The PDK used here is ASAP7 with modified .lib files: the timing, capacitance and power values were changed, while the .lef, .gds and wire RC files are unchanged. All results below are for the modified .lib, and differ from what the original PDK gives.

===== src/rtl/cam_lookup_ctrl.sv =====
// Lookup/allocate sequencer for a small match CAM: one request in flight, hit/miss
// response with an entry index, and invalid-first then round-robin replacement.
module cam_lookup_ctrl #(
    parameter int TAG_W   = 8,
    parameter int ENTRIES = 4,
    parameter int IDX_W   = 2
) (
    input  logic               clk,
    input  logic               rst,
    input  logic               req_valid,
    output logic               req_ready,
    input  logic [TAG_W-1:0]   req_tag,
    input  logic               req_alloc,
    input  logic               flush,
    output logic               resp_valid,
    input  logic               resp_ready,
    output logic               resp_hit,
    output logic [IDX_W-1:0]   resp_idx,
    output logic               resp_alloc,
    output logic               resp_multi,
    output logic               cam_we_n,
    output logic               cam_rd_n,
    output logic [TAG_W-1:0]   cam_din,
    output logic [TAG_W-1:0]   cam_argin,
    output logic [IDX_W-1:0]   cam_addrs,
    input  logic [ENTRIES-1:0] cam_mbits
);

    typedef enum logic [2:0] {IDLE, LOOKUP, DECIDE, WRITE, RESP} state_t;

    state_t             state, state_nxt;
    logic [ENTRIES-1:0] valid, valid_nxt, match, match_nxt;
    logic [IDX_W-1:0]   rr_ptr, rr_nxt;
    logic [TAG_W-1:0]   tag, tag_nxt;
    logic               alloc, alloc_nxt;
    logic               resp_valid_nxt, resp_hit_nxt, resp_alloc_nxt, resp_multi_nxt;
    logic [IDX_W-1:0]   resp_idx_nxt;
    logic               cam_we_n_nxt;
    logic [TAG_W-1:0]   cam_din_nxt, cam_argin_nxt;
    logic [IDX_W-1:0]   cam_addrs_nxt;
    logic [IDX_W-1:0]   hit_idx, inv_idx;
    logic               inv_any, multi;

    // The CAM's dout is never used, so its read enable stays parked low.
    assign cam_rd_n  = 1'b0;
    assign req_ready = (state == IDLE) && !flush;

    always_comb begin
        hit_idx = '0;
        inv_idx = '0;
        for (int i = ENTRIES - 1; i >= 0; i--) begin
            if (match[i])  hit_idx = IDX_W'(i);
            if (!valid[i]) inv_idx = IDX_W'(i);
        end
        inv_any = ~&valid;
        multi   = (match & (match - ENTRIES'(1))) != '0;
    end

    always_comb begin
        state_nxt      = state;
        valid_nxt      = valid;
        match_nxt      = match;
        rr_nxt         = rr_ptr;
        tag_nxt        = tag;
        alloc_nxt      = alloc;
        resp_valid_nxt = resp_valid;
        resp_hit_nxt   = resp_hit;
        resp_idx_nxt   = resp_idx;
        resp_alloc_nxt = resp_alloc;
        resp_multi_nxt = resp_multi;
        cam_we_n_nxt   = 1'b0;
        cam_din_nxt    = cam_din;
        cam_argin_nxt  = cam_argin;
        cam_addrs_nxt  = cam_addrs;
        case (state)
            IDLE: begin
                if (flush) begin
                    valid_nxt = '0;
                    rr_nxt    = '0;
                end else if (req_valid) begin
                    tag_nxt       = req_tag;
                    alloc_nxt     = req_alloc;
                    cam_argin_nxt = req_tag;
                    state_nxt     = LOOKUP;
                end
            end
            LOOKUP: begin
                match_nxt = cam_mbits & valid;
                state_nxt = DECIDE;
            end
            DECIDE: begin
                if (match != '0) begin
                    resp_hit_nxt   = 1'b1;
                    resp_idx_nxt   = hit_idx;
                    resp_alloc_nxt = 1'b0;
                    resp_multi_nxt = multi;
                    resp_valid_nxt = 1'b1;
                    state_nxt      = RESP;
                end else if (!alloc) begin
                    resp_hit_nxt   = 1'b0;
                    resp_idx_nxt   = '0;
                    resp_alloc_nxt = 1'b0;
                    resp_multi_nxt = 1'b0;
                    resp_valid_nxt = 1'b1;
                    state_nxt      = RESP;
                end else begin
                    cam_addrs_nxt = inv_any ? inv_idx : rr_ptr;
                    if (!inv_any) rr_nxt = rr_ptr + IDX_W'(1);
                    cam_din_nxt   = tag;
                    cam_we_n_nxt  = 1'b1;
                    state_nxt     = WRITE;
                end
            end
            WRITE: begin
                // cam_addrs/cam_din are left untouched so they outlive the strobe.
                valid_nxt[cam_addrs] = 1'b1;
                resp_hit_nxt   = 1'b0;
                resp_idx_nxt   = cam_addrs;
                resp_alloc_nxt = 1'b1;
                resp_multi_nxt = 1'b0;
                resp_valid_nxt = 1'b1;
                state_nxt      = RESP;
            end
            RESP: begin
                if (resp_ready) begin
                    resp_valid_nxt = 1'b0;
                    state_nxt      = IDLE;
                end
            end
            default: state_nxt = IDLE;
        endcase
    end

    always_ff @(posedge clk or posedge rst) begin
        if (rst) begin
            state      <= IDLE;
            valid      <= '0;
            match      <= '0;
            rr_ptr     <= '0;
            tag        <= '0;
            alloc      <= 1'b0;
            resp_valid <= 1'b0;
            resp_hit   <= 1'b0;
            resp_idx   <= '0;
            resp_alloc <= 1'b0;
            resp_multi <= 1'b0;
            cam_we_n   <= 1'b0;
            cam_din    <= '0;
            cam_argin  <= '0;
            cam_addrs  <= '0;
        end else begin
            state      <= state_nxt;
            valid      <= valid_nxt;
            match      <= match_nxt;
            rr_ptr     <= rr_nxt;
            tag        <= tag_nxt;
            alloc      <= alloc_nxt;
            resp_valid <= resp_valid_nxt;
            resp_hit   <= resp_hit_nxt;
            resp_idx   <= resp_idx_nxt;
            resp_alloc <= resp_alloc_nxt;
            resp_multi <= resp_multi_nxt;
            cam_we_n   <= cam_we_n_nxt;
            cam_din    <= cam_din_nxt;
            cam_argin  <= cam_argin_nxt;
            cam_addrs  <= cam_addrs_nxt;
        end
    end

endmodule


===== config.mk =====
export PLATFORM = asap7
export DESIGN_NAME = cam_lookup_ctrl
export DESIGN_NICKNAME = d
export VERILOG_FILES = /design/src/rtl/cam_lookup_ctrl.sv
export SDC_FILE = /design/constraint.sdc
export NUM_CORES = 1
export LEC_CHECK = 0
export BC_NLDM_LIB_FILES = /design/modified/asap7sc7p5t_AO_RVT_FF_nldm_211120.lib /design/modified/asap7sc7p5t_INVBUF_RVT_FF_nldm_220122.lib /design/modified/asap7sc7p5t_OA_RVT_FF_nldm_211120.lib /design/modified/asap7sc7p5t_SIMPLE_RVT_FF_nldm_211120.lib /design/modified/asap7sc7p5t_SEQ_RVT_FF_nldm_220123.lib
export BUFFER_PORTS_ARGS = -buffer_cell BUFx2_ASAP7_75t_R
export CAP_MARGIN = 5
export CORE_MARGIN = 1
export CORE_UTILIZATION = 40
export CORNER = BC
export DETAILED_ROUTE_END_ITERATION = 16
export HOLD_SLACK_MARGIN = 2.0
export SETUP_SLACK_MARGIN = 15.0
export SLEW_MARGIN = 20
export SYNTH_ARGS = -nofsm -noshare
export SYNTH_HDL_FRONTEND = slang
export SYNTH_SLANG_ARGS = --single-unit

===== constraint.sdc =====
# times in ps, capacitances in fF
create_clock -name clk -period 230 [get_ports clk]
set_input_delay 11.5 -clock clk [delete_from_list [all_inputs] [get_ports clk]]
set_output_delay 11.5 -clock clk [all_outputs]
set_load 2 [all_outputs]

===== asap7_excerpts/config.mk =====
# Some lines of asap7/config.mk
# The design's config.mk overrides what is set with ?=.
export DONT_USE_CELLS          = *x1p*_ASAP7* *xp*_ASAP7*
export DONT_USE_CELLS          += SDF* ICG*
export IO_PLACER_H             ?= M4
export IO_PLACER_V             ?= M5
export MIN_ROUTING_LAYER       ?= M2
export MIN_CLK_ROUTING_LAYER   ?= M4
export MAX_ROUTING_LAYER       ?= M7

===== asap7_excerpts/tech.lef =====
# Some lines of asap7/lef/asap7_tech_1x_201209.lef
LAYER M1
  TYPE ROUTING ;
  DIRECTION VERTICAL ;
  PITCH 0.036 ;
  WIDTH 0.018 ;
END M1
LAYER M2
  TYPE ROUTING ;
  DIRECTION HORIZONTAL ;
  WIDTH 0.018 ;
  PITCH 0.045 0.036 ;
END M2
LAYER M3
  TYPE ROUTING ;
  DIRECTION VERTICAL ;
  PITCH 0.036 ;
  WIDTH 0.018 ;
END M3
LAYER M4
  TYPE ROUTING ;
  DIRECTION HORIZONTAL ;
  PITCH 0.048 ;
  WIDTH 0.024 ;
END M4
LAYER M5
  TYPE ROUTING ;
  DIRECTION VERTICAL ;
  PITCH 0.048 ;
  WIDTH 0.024 ;
END M5
LAYER M6
  TYPE ROUTING ;
  DIRECTION HORIZONTAL ;
  PITCH 0.064 ;
  WIDTH 0.032 ;
END M6
LAYER M7
  TYPE ROUTING ;
  DIRECTION VERTICAL ;
  PITCH 0.064 ;
  WIDTH 0.032 ;
  TYPE ROUTING ;
  DIRECTION VERTICAL ;
END M7
# Some lines of asap7/lef/asap7sc7p5t_28_R_1x_220121a.lef
SITE asap7sc7p5t
  CLASS CORE ;
  SIZE 0.054 BY 0.270 ;
END asap7sc7p5t

===== asap7_excerpts/setRC.tcl =====
# Some lines of asap7/setRC.tcl
# kohm/um and fF/um, for estimates until the routed wires are extracted.
set_layer_rc -layer M2 -resistance 4.62311E-02 -capacitance 1.84542E-01
set_layer_rc -layer M3 -resistance 3.63251E-02 -capacitance 1.53955E-01
set_layer_rc -layer M4 -resistance 2.03083E-02 -capacitance 1.89434E-01
set_layer_rc -layer M5 -resistance 1.93005E-02 -capacitance 1.71593E-01
set_layer_rc -layer M6 -resistance 1.18619E-02 -capacitance 1.76146E-01
set_layer_rc -layer M7 -resistance 1.25311E-02 -capacitance 1.47030E-01
set_wire_rc -signal -resistance 3.23151E-02 -capacitance 1.73323E-01
set_wire_rc -clock -resistance 5.13971E-02 -capacitance 1.44549E-01

===== asap7_excerpts/modified/cells.lib =====
/* Modified .lib (not the original ASAP7 values) */
/* An excerpt, not the whole library; the values are the modified ones that the flow read. Cells:
   for some kinds of gate, the type with the most total area after synthesis of the first run. Some
   cells of the worst setup path after synthesis of the first run are included. Some of that path's
   arcs have their delay table, with only the index points near the path's slews and loads. Where
   several tables fit an arc's edges, the slowest sets its delay; tables that set no delay on this
   path are left out. Further tables are examples, with their first few index points only. All files
   have the units and conditions of the first. Other cells, attributes and tables are omitted. */
/* /design/modified/asap7sc7p5t_AO_RVT_FF_nldm_211120.lib (modified) */
library (asap7sc7p5t_AO_RVT_FF_nldm_211120) {
  delay_model : table_lookup;
  capacitive_load_unit (1,ff);
  leakage_power_unit : "1pW";
  time_unit : "1ps";
  voltage_unit : "1V";
  nom_voltage : 0.77;
  lu_table_template (delay_template_7x7_x1) {
    variable_1 : input_net_transition;
    variable_2 : total_output_net_capacitance;
  }
  cell (AO21x1_ASAP7_75t_R) {
    area : 0.08748;
    leakage_power () {
      value : 63.9718;
    }
    pin (Y) {
      direction : output;
      function : "(A1 * A2) + (B)";
    }
    pin (A1) {
      direction : input;
      capacitance : 0.434006;
      rise_capacitance : 0.434006;
      fall_capacitance : 0.428118;
    }
    pin (A2) {
      direction : input;
      capacitance : 0.443921;
      rise_capacitance : 0.443921;
      fall_capacitance : 0.443801;
    }
    pin (B) {
      direction : input;
      capacitance : 0.444124;
      rise_capacitance : 0.438773;
      fall_capacitance : 0.444124;
    }
  }
  cell (AOI21x1_ASAP7_75t_R) {
    area : 0.11664;
    pin (Y) {
      direction : output;
      function : "(!A1 * !B) + (!A2 * !B)";
      timing () {
        related_pin : "B";
        timing_sense : negative_unate;
        timing_type : combinational;
        when : "(A1 * !A2)";
        cell_rise (delay_template_7x7_x1) {
          index_1 ("5, 10, 20");
          index_2 ("0.36, 0.72");
          values ( \
            "8.03033, 9.24058", \
            "9.82104, 11.0344", \
            "12.3426, 13.962" \
          );
        }
      }
    }
    pin (A1) {
      direction : input;
      capacitance : 0.867853;
      rise_capacitance : 0.856296;
      fall_capacitance : 0.867853;
    }
    pin (A2) {
      direction : input;
      capacitance : 0.762839;
      rise_capacitance : 0.762188;
      fall_capacitance : 0.762839;
    }
    pin (B) {
      direction : input;
      capacitance : 0.869134;
      rise_capacitance : 0.869134;
      fall_capacitance : 0.867391;
    }
  }
}
/* /design/modified/asap7sc7p5t_INVBUF_RVT_FF_nldm_220122.lib (modified) */
library (asap7sc7p5t_INVBUF_RVT_FF_nldm_211120) {
  lu_table_template (delay_template_7x7_x1) {
    variable_1 : input_net_transition;
    variable_2 : total_output_net_capacitance;
  }
  power_lut_template (power_template_7x7_x1) {
    variable_1 : input_transition_time;
    variable_2 : total_output_net_capacitance;
  }
  cell (BUFx2_ASAP7_75t_R) {
    area : 0.0729;
    leakage_power () {
      value : 47.8382;
    }
    pin (Y) {
      direction : output;
      function : "A";
      timing () {
        related_pin : "A";
        timing_sense : positive_unate;
        timing_type : combinational;
        cell_rise (delay_template_7x7_x1) {
          index_1 ("5, 10");
          index_2 ("1.44, 2.88");
          values ( \
            "10.7797, 12.7225", \
            "12.075, 14.0128" \
          );
        }
      }
    }
    pin (A) {
      direction : input;
      capacitance : 0.484715;
      rise_capacitance : 0.484715;
      fall_capacitance : 0.484433;
    }
  }
  cell (INVx1_ASAP7_75t_R) {
    area : 0.04374;
    leakage_power () {
      value : 35.2255;
    }
    pin (Y) {
      direction : output;
      function : "!A";
      timing () {
        related_pin : "A";
        timing_sense : negative_unate;
        timing_type : combinational;
        cell_rise (delay_template_7x7_x1) {
          index_1 ("5, 10, 20");
          index_2 ("0.72, 1.44, 2.88");
          values ( \
            "4.22141, 5.82654, 8.96965", \
            "5.42272, 7.19338, 10.3223", \
            "7.1228, 9.47477, 13.1809" \
          );
        }
      }
      internal_power () {
        related_pin : "A";
        rise_power (power_template_7x7_x1) {
          index_1 ("5, 10");
          index_2 ("0.72, 1.44, 2.88");
          values ( \
            "0.254466, 0.262076, 0.268321", \
            "0.245007, 0.249587, 0.254223" \
          );
        }
      }
    }
    pin (A) {
      direction : input;
      capacitance : 0.615344;
      rise_capacitance : 0.61531;
      fall_capacitance : 0.615344;
    }
  }
}
/* /design/modified/asap7sc7p5t_OA_RVT_FF_nldm_211120.lib (modified) */
library (asap7sc7p5t_OA_RVT_FF_nldm_211120) {
  lu_table_template (delay_template_7x7_x1) {
    variable_1 : input_net_transition;
    variable_2 : total_output_net_capacitance;
  }
  power_lut_template (power_template_7x7_x1) {
    variable_1 : input_transition_time;
    variable_2 : total_output_net_capacitance;
  }
  cell (OA211x2_ASAP7_75t_R) {
    area : 0.11664;
    pin (Y) {
      direction : output;
      function : "(A1 * B * C) + (A2 * B * C)";
      timing () {
        related_pin : "C";
        timing_sense : positive_unate;
        timing_type : combinational;
        when : "(A1 * A2 * B)";
        cell_fall (delay_template_7x7_x1) {
          index_1 ("10, 20, 40");
          index_2 ("1.44, 2.88, 5.76");
          values ( \
            "25.8035, 28.4295, 32.5939", \
            "28.7562, 31.3865, 35.5374", \
            "35.1414, 37.7735, 41.9125" \
          );
        }
      }
    }
    pin (A1) {
      direction : input;
      capacitance : 0.378816;
      rise_capacitance : 0.375647;
      fall_capacitance : 0.378816;
    }
    pin (A2) {
      direction : input;
      capacitance : 0.399293;
      rise_capacitance : 0.399047;
      fall_capacitance : 0.399293;
    }
    pin (B) {
      direction : input;
      capacitance : 0.305912;
      rise_capacitance : 0.305912;
      fall_capacitance : 0.301204;
    }
    pin (C) {
      direction : input;
      capacitance : 0.313083;
      rise_capacitance : 0.313083;
      fall_capacitance : 0.307399;
    }
  }
  cell (OA21x2_ASAP7_75t_R) {
    area : 0.10206;
    leakage_power () {
      value : 74.5876;
    }
    pin (Y) {
      direction : output;
      function : "(A1 * B) + (A2 * B)";
      internal_power () {
        related_pin : "B";
        when : "(!A1 * A2)";
        rise_power (power_template_7x7_x1) {
          index_1 ("5, 10, 20");
          index_2 ("1.44, 2.88");
          values ( \
            "0.316173, 0.330805", \
            "0.307582, 0.321242", \
            "0.300656, 0.310432" \
          );
        }
      }
    }
    pin (A1) {
      direction : input;
      capacitance : 0.43285;
      rise_capacitance : 0.427084;
      fall_capacitance : 0.43285;
    }
    pin (A2) {
      direction : input;
      capacitance : 0.453943;
      rise_capacitance : 0.453943;
      fall_capacitance : 0.453895;
    }
    pin (B) {
      direction : input;
      capacitance : 0.445425;
      rise_capacitance : 0.445425;
      fall_capacitance : 0.440476;
    }
  }
}
/* /design/modified/asap7sc7p5t_SIMPLE_RVT_FF_nldm_211120.lib (modified) */
library (asap7sc7p5t_SIMPLE_RVT_FF_nldm_250407) {
  lu_table_template (delay_template_7x7) {
    variable_1 : input_net_transition;
    variable_2 : total_output_net_capacitance;
  }
  cell (AND3x1_ASAP7_75t_R) {
    area : 0.08748;
    cell_leakage_power : 70.9305;
    leakage_power () {
      value : 70.9305;
    }
    pin (Y) {
      direction : output;
      function : "(A * B * C)";
      timing () {
        related_pin : "C";
        timing_sense : positive_unate;
        timing_type : combinational;
        cell_rise (delay_template_7x7) {
          index_1 ("10, 20, 40");
          index_2 ("2.88, 5.76");
          values ( \
            "16.9041, 22.3383", \
            "17.7332, 23.1775", \
            "19.0088, 24.5373" \
          );
        }
      }
    }
    pin (A) {
      direction : input;
      capacitance : 0.444259;
      rise_capacitance : 0.443647;
      fall_capacitance : 0.444259;
    }
    pin (B) {
      direction : input;
      capacitance : 0.416464;
      rise_capacitance : 0.416464;
      fall_capacitance : 0.408868;
    }
    pin (C) {
      direction : input;
      capacitance : 0.438884;
      rise_capacitance : 0.438884;
      fall_capacitance : 0.430765;
    }
  }
  cell (AND4x1_ASAP7_75t_R) {
    area : 0.10206;
    pin (Y) {
      direction : output;
      function : "(A * B * C * D)";
      timing () {
        related_pin : "D";
        timing_sense : positive_unate;
        timing_type : combinational;
        cell_rise (delay_template_7x7) {
          index_1 ("20, 40");
          index_2 ("1.44, 2.88, 5.76");
          values ( \
            "17.722, 21.0079, 26.7213", \
            "18.7471, 22.0871, 27.8578" \
          );
        }
      }
    }
    pin (A) {
      direction : input;
      capacitance : 0.447161;
      rise_capacitance : 0.446344;
      fall_capacitance : 0.447161;
    }
    pin (B) {
      direction : input;
      capacitance : 0.417424;
      rise_capacitance : 0.417424;
      fall_capacitance : 0.410255;
    }
    pin (C) {
      direction : input;
      capacitance : 0.416235;
      rise_capacitance : 0.416235;
      fall_capacitance : 0.40843;
    }
    pin (D) {
      direction : input;
      capacitance : 0.428438;
      rise_capacitance : 0.428438;
      fall_capacitance : 0.420137;
    }
  }
  cell (MAJx2_ASAP7_75t_R) {
    area : 0.13122;
    cell_leakage_power : 127.088;
    leakage_power () {
      value : 127.088;
    }
    pin (Y) {
      direction : output;
      function : "(A * B) + (A * C) + (B * C)";
      timing () {
        related_pin : "A";
        timing_sense : positive_unate;
        timing_type : combinational;
        cell_rise (delay_template_7x7) {
          index_1 ("5, 10");
          index_2 ("1.44, 2.88");
          values ( \
            "11.3871, 13.1489", \
            "12.3768, 14.1358" \
          );
        }
      }
    }
    pin (A) {
      direction : input;
      capacitance : 0.653488;
      rise_capacitance : 0.653488;
      fall_capacitance : 0.653185;
    }
    pin (B) {
      direction : input;
      capacitance : 1.23819;
      rise_capacitance : 1.22725;
      fall_capacitance : 1.23819;
    }
    pin (C) {
      direction : input;
      capacitance : 1.06629;
      rise_capacitance : 1.06376;
      fall_capacitance : 1.06629;
    }
  }
  cell (NAND2x1_ASAP7_75t_R) {
    area : 0.08748;
    cell_leakage_power : 47.4648;
    leakage_power () {
      value : 47.4648;
    }
    pin (Y) {
      direction : output;
      function : "(!A) + (!B)";
      timing () {
        related_pin : "A";
        timing_sense : negative_unate;
        timing_type : combinational;
        cell_rise (delay_template_7x7) {
          index_1 ("5, 10");
          index_2 ("0.72, 1.44, 2.88");
          values ( \
            "6.2815, 7.90333, 11.0559", \
            "7.60912, 9.24064, 12.4147" \
          );
        }
      }
    }
    pin (A) {
      direction : input;
      capacitance : 0.895553;
      rise_capacitance : 0.895553;
      fall_capacitance : 0.867607;
    }
    pin (B) {
      direction : input;
      capacitance : 0.896856;
      rise_capacitance : 0.89552;
      fall_capacitance : 0.896856;
    }
  }
  cell (NOR2x1_ASAP7_75t_R) {
    area : 0.08748;
    cell_leakage_power : 44.038;
    leakage_power () {
      value : 44.038;
    }
    pin (Y) {
      direction : output;
      function : "(!A * !B)";
    }
    pin (A) {
      direction : input;
      capacitance : 0.936918;
      rise_capacitance : 0.905365;
      fall_capacitance : 0.936918;
    }
    pin (B) {
      direction : input;
      capacitance : 0.949603;
      rise_capacitance : 0.949603;
      fall_capacitance : 0.947918;
    }
  }
  cell (NOR3x1_ASAP7_75t_R) {
    area : 0.16038;
    pin (Y) {
      direction : output;
      function : "(!A * !B * !C)";
      timing () {
        related_pin : "C";
        timing_sense : negative_unate;
        timing_type : combinational;
        cell_fall (delay_template_7x7) {
          index_1 ("10, 20");
          index_2 ("1.44, 2.88");
          values ( \
            "14.1237, 18.0726", \
            "17.5308, 21.5373" \
          );
        }
      }
    }
    pin (A) {
      direction : input;
      capacitance : 1.2343;
      rise_capacitance : 1.2343;
      fall_capacitance : 1.23025;
    }
    pin (B) {
      direction : input;
      capacitance : 1.20098;
      rise_capacitance : 1.15861;
      fall_capacitance : 1.20098;
    }
    pin (C) {
      direction : input;
      capacitance : 1.16719;
      rise_capacitance : 1.12021;
      fall_capacitance : 1.16719;
    }
  }
  cell (OR2x2_ASAP7_75t_R) {
    area : 0.08748;
    cell_leakage_power : 76.8953;
    leakage_power () {
      value : 76.8953;
    }
    pin (Y) {
      direction : output;
      function : "(A) + (B)";
      timing () {
        related_pin : "A";
        timing_sense : positive_unate;
        timing_type : combinational;
        cell_rise (delay_template_7x7) {
          index_1 ("5, 10");
          index_2 ("1.44, 2.88");
          values ( \
            "16.7119, 19.4676", \
            "18.5379, 21.2865" \
          );
        }
      }
    }
    pin (A) {
      direction : input;
      capacitance : 0.493742;
      rise_capacitance : 0.482899;
      fall_capacitance : 0.493742;
    }
    pin (B) {
      direction : input;
      capacitance : 0.491956;
      rise_capacitance : 0.491956;
      fall_capacitance : 0.491465;
    }
  }
  cell (TIEHIx1_ASAP7_75t_R) {
    area : 0.04374;
    cell_leakage_power : 1.03782;
    leakage_power () {
      value : 1.03782;
    }
    pin (H) {
      direction : output;
      function : "1";
    }
  }
}
/* /design/modified/asap7sc7p5t_SEQ_RVT_FF_nldm_220123.lib (modified) */
library (asap7sc7p5t_SEQ_RVT_FF_nldm_220123) {
  lu_table_template (delay_template_7x7) {
    variable_1 : input_net_transition;
    variable_2 : total_output_net_capacitance;
  }
  power_lut_template (passive_power_template_7x1) {
    variable_1 : input_transition_time;
  }
  cell (DFFASRHQNx1_ASAP7_75t_R) {
    area : 0.37908;
    leakage_power () {
      value : 110.589;
    }
    pin (QN) {
      direction : output;
      function : "IQN";
      timing () {
        related_pin : "CLK";
        timing_sense : non_unate;
        timing_type : rising_edge;
        cell_rise (delay_template_7x7) {
          index_1 ("5, 10");
          index_2 ("1.44, 2.88, 5.76, 11.52");
          values ( \
            "50.19, 57.4187, 69.4194, 89.8335", \
            "52.0812, 59.3134, 71.3117, 91.7717" \
          );
        }
      }
    }
    pin (CLK) {
      direction : input;
      capacitance : 0.377364;
      rise_capacitance : 0.377364;
      fall_capacitance : 0.377219;
      internal_power () {
        when : "(!D * !RESETN * !SETN * !QN)";
        rise_power (passive_power_template_7x1) {
          index_1 ("5, 10, 20");
          values ( \
            "0.525165, 0.517566, 0.510206" \
          );
        }
      }
    }
    pin (D) {
      direction : input;
      capacitance : 0.467572;
      rise_capacitance : 0.467572;
      fall_capacitance : 0.465383;
    }
    pin (RESETN) {
      direction : input;
      capacitance : 0.602182;
      rise_capacitance : 0.602182;
      fall_capacitance : 0.600227;
    }
    pin (SETN) {
      direction : input;
      capacitance : 0.873345;
      rise_capacitance : 0.871582;
      fall_capacitance : 0.873345;
    }
    ff (IQN,IQNN) {
      clear : "!SETN";
      clocked_on : "CLK";
      next_state : "!D";
      preset : "!RESETN";
    }
  }
}

(results with the modified .lib)
======== Cells and area after synthesis of the first run, for the excerpt's cell types ========
cells by type
  cell                           number  area of all instances (um^2)
  DFFASRHQNx1                    39      14.784
  OA21x2                         20      2.041
  INVx1                          44      1.925
  AO21x1                         18      1.575
  AND3x1                         14      1.225
  OR2x2                          9       0.787
  AND4x1                         5       0.510
  BUFx2                          5       0.364
  AOI21x1                        3       0.350
  NAND2x1                        3       0.262
  OA211x2                        2       0.233
  NOR2x1                         2       0.175
  NOR3x1                         1       0.160
  MAJx2                          1       0.131
  TIEHIx1                        1       0.044
  types not in the excerpt (12)  26      2.872
  total                          193     27.440

======== Cell delays on the worst setup path before layout of the first run ========
No wires, ideal clock.
start of the path
  path type ............................... register -> register
  launch clock arrival .................... 0.0 ps
arc by arc
  cell         pins       transitions   input slew (ps)  load capacitance (fF)  arc delay (ps)
  DFFASRHQNx1  CLK -> QN  rise -> rise  0.0              2.95                   55.8
  AND4x1       D -> Y     rise -> rise  34.5             2.44                   20.8
  AND3x1       C -> Y     rise -> rise  14.2             3.01                   17.5
  NOR3x1       C -> Y     rise -> fall  15.1             1.69                   16.5
  OA211x2      C -> Y     fall -> fall  19.9             0.87                   27.7
  AOI21x1      B -> Y     fall -> rise  8.8              0.47                   9.8
at the end point
  arrival ................................. 148.1 ps
  required time ........................... 211.1 ps
  setup slack ............................. 63.0 ps

(results with the modified .lib)
==> impl_summary.log, run 1 <==
INFO  metric initial_utilization = approximately two fifths
INFO  metric grt_overflow_total = 0
INFO  metric syn_avg_cell_area = roughly 0.14 µm²
INFO  metric synthTopCellsByCount = INVx1_ASAP7_75t_R, DFFASRHQNx1_ASAP7_75t_R, OA21x2_ASAP7_75t_R
INFO  metric worst-slew-pin-transition = approximately 170 ps
INFO  metric synthAdderAreaFrac = 0.4782%
INFO  metric synth_sequential_area_ratio = 53.88%
INFO  metric maximum_count_of_clock_buffers_along_a_single_path = 2
INFO  metric synth_area_leader_cell = DFFASRHQNx1_ASAP7_75t_R
INFO  metric vias_in_the_first_global_route = 1955
INFO  metric max-slew-margin-rel = 46.40%
INFO  metric ctsRootBufferMaster = BUFx2_ASAP7_75t_R
INFO  metric fmaxAchievable = 5.440 GHz
INFO  metric hold_path_class = input port to async pin
INFO  metric distinct_cell_type_count_of_the_synthesized_netlist = 27
INFO  metric detail_route.drc_violations = 0
INFO  metric worstSetupStartpoint = match[1]
INFO  metric first_iter_violations = 23
INFO  metric critical_path_class = register to register
INFO  metric clk_latency = approximately 30 ps
INFO  metric largest_family_of_logic_cells_by_synthesized_area = compound AO/OA/AOI/OAI gates
INFO  metric grt_first_pass_wirelength = 880 µm
INFO  metric synth_compound_gate_area_share = between 10% and 20%
INFO  metric rr_startpoint = match[1]
INFO  metric area_growth_syn_to_layout = 31.72%
INFO  metric synth.area.top_cells = DFFASRHQNx1_ASAP7_75t_R, OA21x2_ASAP7_75t_R, INVx1_ASAP7_75t_R, AO21x1_ASAP7_75t_R, AND3x1_ASAP7_75t_R
INFO  metric die_width = ~10 µm
INFO  metric grt_setup_unrepaired = false
INFO  metric grt_max_degree = 40
INFO  metric synthesis.yosys.warnings = 1
INFO  metric fp.coreArea = roughly 66 µm²
INFO  metric reg2reg_slack = 46 ps
INFO  metric max_cap_viol_count = 0
INFO  metric synth.top_cell.area_share = about 54%
INFO  metric cts.sinks = 39
INFO  metric layout-drive-gt1-share = between 30 and 40%
INFO  metric synth-simple-area-share = between 10% and 20%
INFO  metric synthCells = a little under 200
INFO  metric timing.setup.tns = 0 ps
INFO  metric leading_cell_type_by_number_of_instances_after_synthesis = INVx1_ASAP7_75t_R
INFO  metric io_buffers = 43
INFO  metric worst_ep_arrival_time = 198 ps
INFO  metric drv_slew = 0
INFO  metric grt_usage = 6.344%
INFO  metric r2r-end = rr_ptr[1]
INFO  metric fin_hold_viols = 0
INFO  metric detailed_route_via_count = about 2000
INFO  metric cp_max_fanout = 13
INFO  metric dp_hpwl = 389 µm
INFO  metric r2r.worst_path.cells = 5
INFO  metric worst-endpoint-required = roughly 240 ps
INFO  metric fin_hold_ws = approximately 0.2 ps
INFO  metric floorplan.die.height = ~10 µm
INFO  metric status = completed
INFO  metric cts-buffers-inserted = 5
INFO  metric placement.setup.worst_slack = between 40 and 50 ps
INFO  metric leakage = around 12 nW
INFO  metric row_count = 30
INFO  metric setup.worst_path.start_class = register
INFO  metric area_of_the_die = about 110 µm²
INFO  metric yosys_most_used_dff = DFFASRHQNx1_ASAP7_75t_R
INFO  metric setup_viol_count_final = 0
INFO  metric crit_path_end_kind = register
INFO  metric tritoncts = built
INFO  metric post_drt_via_cell_ratio = approximately 5.7
INFO  metric power.ir.vdd_worst = about 0.0057 V
INFO  metric routed-wl-m4 = between 50 and 60 µm
INFO  metric globalplace.congestion = 0.5419
INFO  metric post_synth_xor_area_fraction = 0%
INFO  metric drt-m2-wl = 195 µm
INFO  metric count_of_nets_left_with_antenna_violations_after_detail_routing = 0
INFO  metric finalClockSkew = 2.600 ps
INFO  metric pwr_density_cell = between 30000 and 40000 nW/µm²
INFO  metric timing.final.crit_share = between 70 and 80%
INFO  metric setup.worst_path.end = rr_ptr[1]
INFO  metric postSynthRegisterBits = 39
INFO  metric wirelength = about 540 µm
INFO  metric synth.cell_area = around 27 µm²
INFO  metric htree_num_levels = 2
INFO  metric num_antenna_cells = 0
INFO  metric wl_per_cell = 1.482 µm
INFO  metric finish.net_count = 318
INFO  metric cts.clk_slew.worst_paths = 18 ps
INFO  metric worst_slack = approximately 46 ps
INFO  metric number_of_top_level_design_ports = between 40 and 50
INFO  metric post-route-min-period = about 180 ps
INFO  metric number_of_iterations_in_the_first_detailed_routing_pass = 2
INFO  metric synth-async-reset-ratio = 100.0%
INFO  metric m3_length = 267 µm
per-layer routing:
metal / up-vias / GRT usage, % / share of wire [%]
M7: - / 0 / 0
M6: 0 / 0 / 0
M5: 0 / 1.908 / 2.6
M4: 21 / 3.069 / 10
M3: 125 / 12.89 / 50
M2: 1109 / 13.14 / 36
M1: 800 / - / -
layout make-up:
cell class / count / area (µm²)
clock buffers: 8 / 0.7873
inverters: 45 / 1.983
repair buffers: 69 / 5.045
flip-flops and latches: 39 / 14.78
well taps: 60 / 1.750
fillers: 387 / 30.34
multi-input cells: 100 / 10.05
tie cells: 40 / 1.750
worst max-delay path, stage by stage (launching register included):
cell	delay, ps
DFFASRHQNx1_ASAP7_75t_R	63
AND4x1_ASAP7_75t_R	23
AND5x2_ASAP7_75t_R	29
AO21x2_ASAP7_75t_R	25
AND4x1_ASAP7_75t_R	15
OR3x2_ASAP7_75t_R	13
per-stage QoR:
step,area (µm²),std cells,utilization [%],power [mW]
6_report,36.14,361,54.36,1.432
5_1_grt,36.14,361,54.36,1.475
4_1_cts,36.14,361,54.36,1.440
3_5_place_dp,33.53,328,50.44,1.266
3_3_place_gp,33.53,328,50.44,1.264
2_1_floorplan,29.10,231,-,1.124
kinds of logic after synthesis:
kind of cell,after synthesis
flops,39
compound gates,52
buf+inv,52
other cells,2
fa+ha+maj,1
simple gates,47
cells in the final DEF, fill, tap and decap left out:
cell type	netlist	routed
AND2x2_ASAP7_75t_R	2	2
AND3x1_ASAP7_75t_R	14	14
AND4x1_ASAP7_75t_R	5	5
AND5x2_ASAP7_75t_R	1	1
AO21x1_ASAP7_75t_R	18	18
AO21x2_ASAP7_75t_R	1	1
AO221x1_ASAP7_75t_R	1	1
AOI21x1_ASAP7_75t_R	3	3
BUFx2_ASAP7_75t_R	5	74
BUFx3_ASAP7_75t_R	2	1
BUFx8_ASAP7_75t_R	0	2
DFFASRHQNx1_ASAP7_75t_R	39	39
INVx1_ASAP7_75t_R	44	44
INVx2_ASAP7_75t_R	1	1
MAJx2_ASAP7_75t_R	1	1
NAND2x1_ASAP7_75t_R	3	3
NOR2x1_ASAP7_75t_R	2	2
NOR3x1_ASAP7_75t_R	1	1
OA211x2_ASAP7_75t_R	2	2
OA21x2_ASAP7_75t_R	20	20
OAI21x1_ASAP7_75t_R	3	3
OAI22x1_ASAP7_75t_R	4	4
OR2x2_ASAP7_75t_R	9	9
OR3x1_ASAP7_75t_R	5	5
OR3x2_ASAP7_75t_R	2	2
OR4x1_ASAP7_75t_R	3	3
TIEHIx1_ASAP7_75t_R	1	39
TIELOx1_ASAP7_75t_R	1	1
flip-flops by register name, indices dropped and copies added, names as in the netlist:
signal	count
valid	4
resp_idx	2
cam_din	8
rr_ptr	2
match	4
tag	8
resp_multi	1
alloc	1
resp_alloc	1
cam_we_n	1
state	3
resp_valid	1
cam_addrs	2
resp_hit	1
power by group:
group          switching, mW  internal (mW)  leakage, nW
Combinational          0.246          0.383         8.72
Sequential            0.0520          0.582         2.56
Clock                 0.0677          0.102        0.311
worst min path at each step:
stage / slack, ps / startpoint / cells after the start / to
final: 0.2 / rst / 2 / tag[3]
after global routing: 2 / flush / 3 / valid[2]
after CTS: 2 / resp_ready / 4 / state[2]
after detailed placement: 22 / req_tag[0] / 2 / tag[0]
after global placement: 22 / req_tag[4] / 2 / tag[4]
after floorplan: 12 / req_alloc / 1 / alloc
what timing repair did:
| item | 4_1_cts | 5_1_grt |
|---|---|---|
| gates resized for setup | 0 | 0 |
| endpoints found under the hold margin | 16 | 0 |
| hold buffers | 25 | 0 |
| setup buffers | 0 | 0 |
No activity file was read; power rests on OpenSTA's default activity.
==> run 2: changes to the inputs <==
clock period = 185 ps   (was 230 ps; I/O delays follow)
(results with the modified .lib)
==> impl_summary.log, run 2 (synthesis results as in run 1) <==
INFO  metric critical_path_class = register to register
INFO  metric area_growth_syn_to_layout = 40.43%
INFO  metric post_drt_via_cell_ratio = 5.631
INFO  metric number_of_iterations_in_the_first_detailed_routing_pass = 3
INFO  metric finalClockSkew = 2.406 ps
INFO  metric share_comb_of_total_power = 46.6%
INFO  metric initial_utilization = between 40% and 50%
INFO  metric io_buffers = 43
INFO  metric worst_ep_arrival_time = 182 ps
INFO  metric detail_route.drc_violations = 0
INFO  metric power.ir.vdd_worst = about 0.008 V
INFO  metric timing.critical_path.cells = AND4x2, AND5x2, AO21x2, AND4x1, OR3x2
INFO  metric finish.net_count = around 350
INFO  metric htree_num_levels = 2
INFO  metric cts-buffers-inserted = 5
INFO  metric floorplan.die.height = between 10 and 15 µm
INFO  metric grt_setup_unrepaired = false
INFO  metric setup.worst_path.start_class = register
INFO  metric grt_first_pass_wirelength = approximately 950 µm
INFO  metric leakage = 13.04 nW
INFO  metric vias_in_the_first_global_route = around 2100
INFO  metric worst_path_max_delay_cell = DFFASRHQNx1_ASAP7_75t_R
INFO  metric dp_hpwl = approximately 420 µm
INFO  metric tritoncts = built
INFO  metric die_width = 10.28 µm
INFO  metric first_iter_violations = 31
INFO  metric wl_per_cell = roughly 1.5 µm
INFO  metric post-route-min-period = between 150 and 200 ps
INFO  metric clk_latency = around 30 ps
INFO  metric placement.setup.worst_slack = between 10 and 15 ps
INFO  metric hold_path_class = input port to async pin
INFO  metric layout-drive-gt1-share = ~44%
INFO  metric final_common_cell = BUFx2_ASAP7_75t_R
INFO  metric grt_overflow_total = 0
INFO  metric reg2reg_slack = between 15 and 20 ps
INFO  metric timing.final.crit_share = 89.94%
INFO  metric rr_startpoint = match[0]
INFO  metric sequentialPowerShare = between 40% and 50%
INFO  metric worst_slack = 18.61 ps
INFO  metric globalplace.congestion = 0.5468
INFO  metric mostFrequentLayoutCells = BUFx2_ASAP7_75t_R, INVx1_ASAP7_75t_R, DFFASRHQNx1_ASAP7_75t_R, TIEHIx1_ASAP7_75t_R, OA21x2_ASAP7_75t_R
INFO  metric ctsRootBufferMaster = BUFx2_ASAP7_75t_R
INFO  metric crit_family = simple AND/OR/NAND/NOR gates
INFO  metric postPlaceCellArea = 34.41 µm²
INFO  metric r2r.worst_path.cells = 5
INFO  metric layout.cell_area.non_filler = approximately 39 µm²
INFO  metric setup_viol_count_final = 0
INFO  metric cts.clk_slew.worst_paths = 19 ps
INFO  metric p_sw = roughly 0.47 mW
INFO  metric crit_path_end_kind = register
INFO  metric swShare = 25.35%
INFO  metric maximum_count_of_clock_buffers_along_a_single_path = 2
INFO  metric pwr_density_cell = 48620 nW/µm²
INFO  metric number_of_top_level_design_ports = 45
INFO  metric detailed_route_via_count = approximately 2200
INFO  metric row_count = 30
INFO  metric max-slew-margin-rel = between 70% and 80%
INFO  metric critical_path.n_buffers_inverters = 0
INFO  metric worst-slew-pin-transition = ~82 ps
INFO  metric wirelength = around 580 µm
INFO  metric count_of_nets_left_with_antenna_violations_after_detail_routing = 0
INFO  metric area_of_the_die = roughly 110 µm²
INFO  metric grt_usage = under 10%
INFO  metric fin_cells = 390
INFO  metric worst-endpoint-required = ~200 ps
INFO  metric timing.setup.tns = 0 ps
INFO  metric reg.largest.list = cam_din (8), tag (8)
INFO  metric drv_slew = 0
INFO  metric fp.coreArea = 66.48 µm²
INFO  metric r2r-end = rr_ptr[1]
INFO  metric status = completed
INFO  metric cp_max_fanout = 4
INFO  metric p_int = between 1 and 1.5 mW
INFO  metric cts.sinks = 39
INFO  metric dp_cells = between 300 and 400
INFO  metric fmaxAchievable = 6.010 GHz
INFO  metric grt_max_degree = 22
INFO  metric fin_hold_viols = 0
INFO  metric timing.critical_path.slowest_cell_delay = about 58 ps
INFO  metric num_antenna_cells = 0
INFO  metric max_cap_viol_count = 0
INFO  metric power.share.clock = between 10% and 20%
[run 2: changes by cell type in the layout (fill, tap and decap cells not counted), sizes merged]
cell	change
INV	+1
BUF	+28
[run 2: per-stage QoR]
stage / total power, mW / util (%) / hold slack [ps]
after floorplan: 1.397 / - / 10.11
after global placement: 1.601 / 51.75 / 19.20
after detailed placement: 1.607 / 51.75 / 19.26
after CTS: 1.867 / 57.02 / 2.200
after global routing: 1.930 / 57.96 / 2.051
final: 1.874 / 57.96 / 1.813
[run 2: final cells by class]
| type | count | area (µm²) |
|---|---|---|
| fillers | 400 | 27.95 |
| flip-flops and latches | 39 | 14.78 |
| multi-input cells | 100 | 10.06 |
| repair buffers | 98 | 7.363 |
| inverters | 45 | 1.983 |
| well taps | 60 | 1.750 |
| tie cells | 40 | 1.750 |
| clock buffers | 7 | 0.7727 |
| clock inverters | 1 | 0.07290 |
[run 2: layer usage]
layer	vias up	global-route usage, %	wire, µm
M7	-	0	0
M6	0	0	0
M5	0	1.947	15
M4	26	2.994	45
M3	93	14.41	301
M2	1219	14.18	218
M1	858	-	-
[run 2: worst max path at each step]
stage	startpoint	end	slack (ps)	cells after the start
floorplan	match[3]	resp_idx[1]	18	5
global route	match[0]	rr_ptr[1]	16	5
global placement	match[2]	resp_idx[1]	15	5
detailed placement	state[2]	resp_multi	14	4
CTS	state[0]	resp_multi	15	6
finish	match[0]	rr_ptr[1]	19	5
[run 2: worst min-delay path, cell delays in order]
cell,delay (ps)
BUFx2_ASAP7_75t_R,9
BUFx2_ASAP7_75t_R,10
BUFx2_ASAP7_75t_R,10
INVx1_ASAP7_75t_R,29
[run 2: power groups by stage]
stage / Clock, mW / Sequential [mW] / Combinational, mW
after floorplan: 0 / 0.786 / 0.611
after global placement: 0 / 0.797 / 0.804
after detailed placement: 0 / 0.799 / 0.808
after CTS: 0.232 / 0.777 / 0.858
after global routing: 0.239 / 0.779 / 0.912
final: 0.229 / 0.772 / 0.873
[run 2: timing repair]
action | CTS | global route
hold buffers | 34 | 6
pin swaps | 0 | 1
setup endpoints to repair | 7 | 3
setup buffers | 2 | 2
endpoints found under the hold margin | 37 | 6
gates resized for setup | 0 | 1
